### src/rtl/gen_big_field_table_pkg.sv
// rtl/gen_big_field_table_pkg.sv - shared types and helpers for the big-field header generator
package gen_big_field_table_pkg;

    // Frame-level states: idle, header emission, header-followed body, untouched body.
    typedef enum logic [1:0] {
        IDLE,
        FIELD,
        BODY,
        BYPASS
    } state_t;

    // Header word index width; a single-word header still needs one counter bit.
    function automatic int counter_width(input int n);
        return (n > 1) ? $clog2(n) : 1;
    endfunction

endpackage

### src/rtl/gen_big_field_table.sv
// rtl/gen_big_field_table.sv - prepends a latched word array as a stream header, then forwards the payload frame
module gen_big_field_table
    import gen_big_field_table_pkg::*;
#(
    parameter int DSIZE      = 8,
    parameter int FIELD_LEN  = 16*8,
    parameter     FIELD_NAME = "Big Field"
) (
    input  logic             clock,
    input  logic             rst,
    input  logic             enable,
    input  logic [DSIZE-1:0] value [0:FIELD_LEN-1],
    output logic             busy,
    output logic             field_done,
    input  logic [DSIZE-1:0] s_tdata,
    input  logic             s_tvalid,
    input  logic             s_tlast,
    output logic             s_tready,
    output logic [DSIZE-1:0] m_tdata,
    output logic             m_tvalid,
    output logic             m_tlast,
    input  logic             m_tready
);

    localparam int            CW       = counter_width(FIELD_LEN);
    localparam logic [CW-1:0] LAST_IDX = CW'(FIELD_LEN - 1);

    state_t           state;
    state_t           state_next;
    logic [CW-1:0]    counter;
    logic [DSIZE-1:0] shadow [0:FIELD_LEN-1];

    // The frame is in flight whenever we have left IDLE.
    assign busy = (state != IDLE);

    // State register.
    always_ff @(posedge clock or posedge rst) begin
        if (rst) begin
            state <= IDLE;
        end else begin
            state <= state_next;
        end
    end

    // Latch the header array at frame start and step through it on each accepted header beat.
    always_ff @(posedge clock or posedge rst) begin
        if (rst) begin
            counter <= '0;
            for (int i = 0; i < FIELD_LEN; i++) begin
                shadow[i] <= '0;
            end
        end else if (state == IDLE && s_tvalid && enable) begin
            counter <= '0;
            shadow  <= value;
        end else if (state == FIELD && m_tready && counter != LAST_IDX) begin
            counter <= counter + CW'(1);
        end
    end

    // Next state and stream steering; header beats come from the shadow copy, body beats pass straight through.
    always_comb begin
        state_next = state;
        m_tdata    = '0;
        m_tvalid   = 1'b0;
        m_tlast    = 1'b0;
        s_tready   = 1'b0;
        field_done = 1'b0;
        case (state)
            IDLE: begin
                if (s_tvalid) begin
                    state_next = enable ? FIELD : BYPASS;
                end
            end
            FIELD: begin
                m_tdata  = shadow[counter];
                m_tvalid = 1'b1;
                if (m_tready && counter == LAST_IDX) begin
                    field_done = 1'b1;
                    state_next = BODY;
                end
            end
            BODY, BYPASS: begin
                m_tdata  = s_tdata;
                m_tvalid = s_tvalid;
                m_tlast  = s_tlast;
                s_tready = m_tready;
                if (s_tvalid && m_tready && s_tlast) begin
                    state_next = IDLE;
                end
            end
            default: begin
                state_next = IDLE;
            end
        endcase
    end

    // Downstream data must not move while a beat is offered but not yet taken.
    hold_while_stalled: assert property (
        @(posedge clock) disable iff (rst)
        (m_tvalid && !m_tready) |=> $stable(m_tdata)
    ) else $error("%s: m_tdata changed while stalled", FIELD_NAME);

endmodule

### config.mk
export PLATFORM = asap7
export DESIGN_NAME = gen_big_field_table
export DESIGN_NICKNAME = d
export VERILOG_FILES = /design/src/rtl/gen_big_field_table_pkg.sv /design/src/rtl/gen_big_field_table.sv
export SDC_FILE = /design/constraint.sdc
export NUM_CORES = 2
export LEC_CHECK = 0
export BUFFER_PORTS_ARGS = -buffer_cell BUFx2_ASAP7_75t_R
export CORE_MARGIN = 1
export CORE_UTILIZATION = 52
export CORNER = BC
export DETAILED_ROUTE_END_ITERATION = 10
export PLACE_DENSITY_LB_ADDON = 0.3
export SLEW_MARGIN = 15
export SYNTH_ARGS = -nofsm -noshare
export SYNTH_HDL_FRONTEND = slang
export SYNTH_SLANG_ARGS = --single-unit
### constraint.sdc
# times in ps, capacitances in fF
create_clock -name clock -period 2290 [get_ports clock]
set_input_delay 458 -clock clock [delete_from_list [all_inputs] [get_ports clock]]
set_output_delay 458 -clock clock [all_outputs]
set_load 5 [all_outputs]
==> reports/metrics.cfg <==
[outcome]
status = finished with violations
violations = slew limit

[placed_design]
place_hpwl_um = 16900
port_buffers = 1050
place.gp.congestion = 0.617
dpl_cell_area_um2 = 884

[clock_tree]
holdBufCountCts = 0
cts_inserted_buffers = 53
cts-htree-levels = 2
cts_tree = done
cts_resized = 0
worstSkewPairLatency_ps = 87
cts_max_path_buffers = 3
cts.sinks = 1033
cts_setup_buffers = 0
clkTransAtPathRegs_ps = 15
clockRootBuffer = BUFx8

[run]
max_cap_viol_count = 0

[yosys]
synth_top_area_share_pct = 50.3
synth_most_common_cell = NAND2x1
synth_cells = 5107
async_flop_share_pct = 100
ys_seq_area_share_pct = 50.3
synth_flop_cell = DFFASRHQNx1
synth_cell_types = 30
yosys-top-cells-count = NAND2x1, DFFASRHQNx1, OA21x2, BUFx2, OR2x2
yosysTopAreaCell = DFFASRHQNx1
ys_warn_count = 1
synth_area_per_cell_um2 = 0.152
ys_seq_elements = 1033
synth_area_um2 = 778
synthTopCellsByArea = DFFASRHQNx1, OA21x2, NAND2x1

[layout]
design_area_um2 = 912
nets = 7917
fin_util_pct = 61.6
diodes = 0
drive_gt1_share_pct = 43.8
syn_to_final_growth_pct = 17.2

[die]
num_io_pins = 1051
die_area_um2 = 1650
die_w_um = 40.7
start_util_pct = 52.6
die_y_um = 40.7
core_um2 = 1480
rows = 142

[power_and_ir_drop]
p_per_area_nw_per_um2 = 4180
p_leak_nw = 468
peakVddDrop_mv = 1.61

[sta]
drv_slew = 131
fin_crit_ps = 1104
worst_pin_slew_ps = 396
fmaxAchievable_ghz = 0.906
hold_viol = 0
setup_viol = 0
slew_headroom_pct = -23.7
rsz0062_at_grt = false
fin_crit_sh_pct = 48.2
finClkSkew_ps = 13.8
final.setup.tns_ps = 0

[routing]
drt-wirelength-per-cell_um = 3.25
ant_nets = 0
dr.pass1.iters = 5
drc = 0
dr.first_iter.drc_count = 1930
avgViaCountPerCell = 8.18
postRouteWirelength_um = 23600
vias = 59500

[setup_path]
critPathCaptureType = primary output
crit_type = reg -> out
startpoint = counter[1]
critPathCapture = m_tdata[4]
reg2reg_depth = 7
worstPathRequired_ps = 1832
cp-start-kind = flop
arrival_ps = 646
r2r_start = state[0]
reg2reg_slack_ps = 1686
r2r-end = shadow[784]
worstPathMaxFanout = 64

[grt]
grt_max_degree = 156
grt_pass1_wl_um = 33300
overflow = 0
grt_pass1_vias = 51200
grt_use_total_pct = 16.5

[worst_hold_path]
hold_class = reg -> reg

## where the power goes
part	total, mW	leakage [nW]	switching (mW)	internal [mW]
Clock	0.511	22.0	0.246	0.266
Combinational	1.82	318	0.823	0.994
Sequential	1.48	128	0.258	1.22
## kinds of logic (layout without fill, tap and decap cells)
family                 after synthesis  count (layout)  synth area share (%)
flip-flops                        1033            1033                  50.3
XOR/XNOR                             1               1                0.0206
AND/OR/NAND/NOR                   1656            1656                  18.7
buffers and inverters              588            1369                  5.11
other                                1            1033               0.00562
AO/OA/AOI/OAI                     1828            1828                  25.8
## critical path: stages, from the launching register on
cell	delay, ps
DFFASRHQNx1	114
INVx3	81
AND2x2	108
OA211x2	69
OR4x1	29
AO32x1	32
AO221x1	35
AO221x1	30
BUFx2	22
## stage by stage
step | hold slack, ps | instances | total power [mW] | worst slack, ps
2_1_floorplan | 45.8 | 6139 | 3.02 | 830
3_3_place_gp | 46.5 | 7163 | 3.25 | 1265
3_5_place_dp | 46.6 | 7163 | 3.26 | 1265
4_1_cts | 46.9 | 7259 | 3.77 | 1196
5_1_grt | 47.9 | 7276 | 3.89 | 1174
6_report | 47.1 | 7276 | 3.81 | 1186
## final cells by class
class	instances	area [µm²]
Clock buffer	80	21.2
Tap cell	356	10.4
Tie cell	1033	45.2
Clock inverter	16	1.66
Sequential cell	1033	392
Timing Repair Buffer	1118	88.0
Fill cell	7537	568
Multi-Input combinational cell	3485	347
Inverter	155	7.04
## routing by layer
metal | vias to the layer above | track usage [%] | routed length, µm
M1 | 19900 | - | -
M2 | 32900 | 37.2 | 6980
M3 | 5909 | 32.8 | 11300
M4 | 788 | 6.98 | 4210
M5 | 14 | 4.68 | 1160
M6 | 10 | 0 | 1
M7 | - | 0 | 1
## placed cells by master, fill, tap and decap left out, drive strengths merged
cell type  count
OR2          290
AO221         40
OA33          40
OA211        243
INV          170
BUF         1198
CKINVDC        1
OAI21        114
OR5            2
NAND2       1148
AOI21          3
OA21        1033
AOI211        96
XOR2           1
TIEHI       1033
OR4           24
AND3           6
OR3            3
AO21         203
DFFASRHQN   1033
AO32          24
NOR2          13
AND2         169
NAND3          1
AO33          32
## registers in the layout (all words and copies together) (netlist names)
name,cells
shadow,1024
counter,7
state,2
## how the worst min path moves through the flow
stage	startpoint	end	slack, ps	cells past startpoint
global placement	shadow[251]	shadow[251]	46	2
global route	shadow[708]	shadow[708]	48	2
finish	shadow[92]	shadow[92]	47	2
detailed placement	shadow[259]	shadow[259]	47	2
floorplan	shadow[0]	shadow[0]	46	2
CTS	shadow[514]	shadow[514]	47	2
Power figures use the tool's default switching activity.
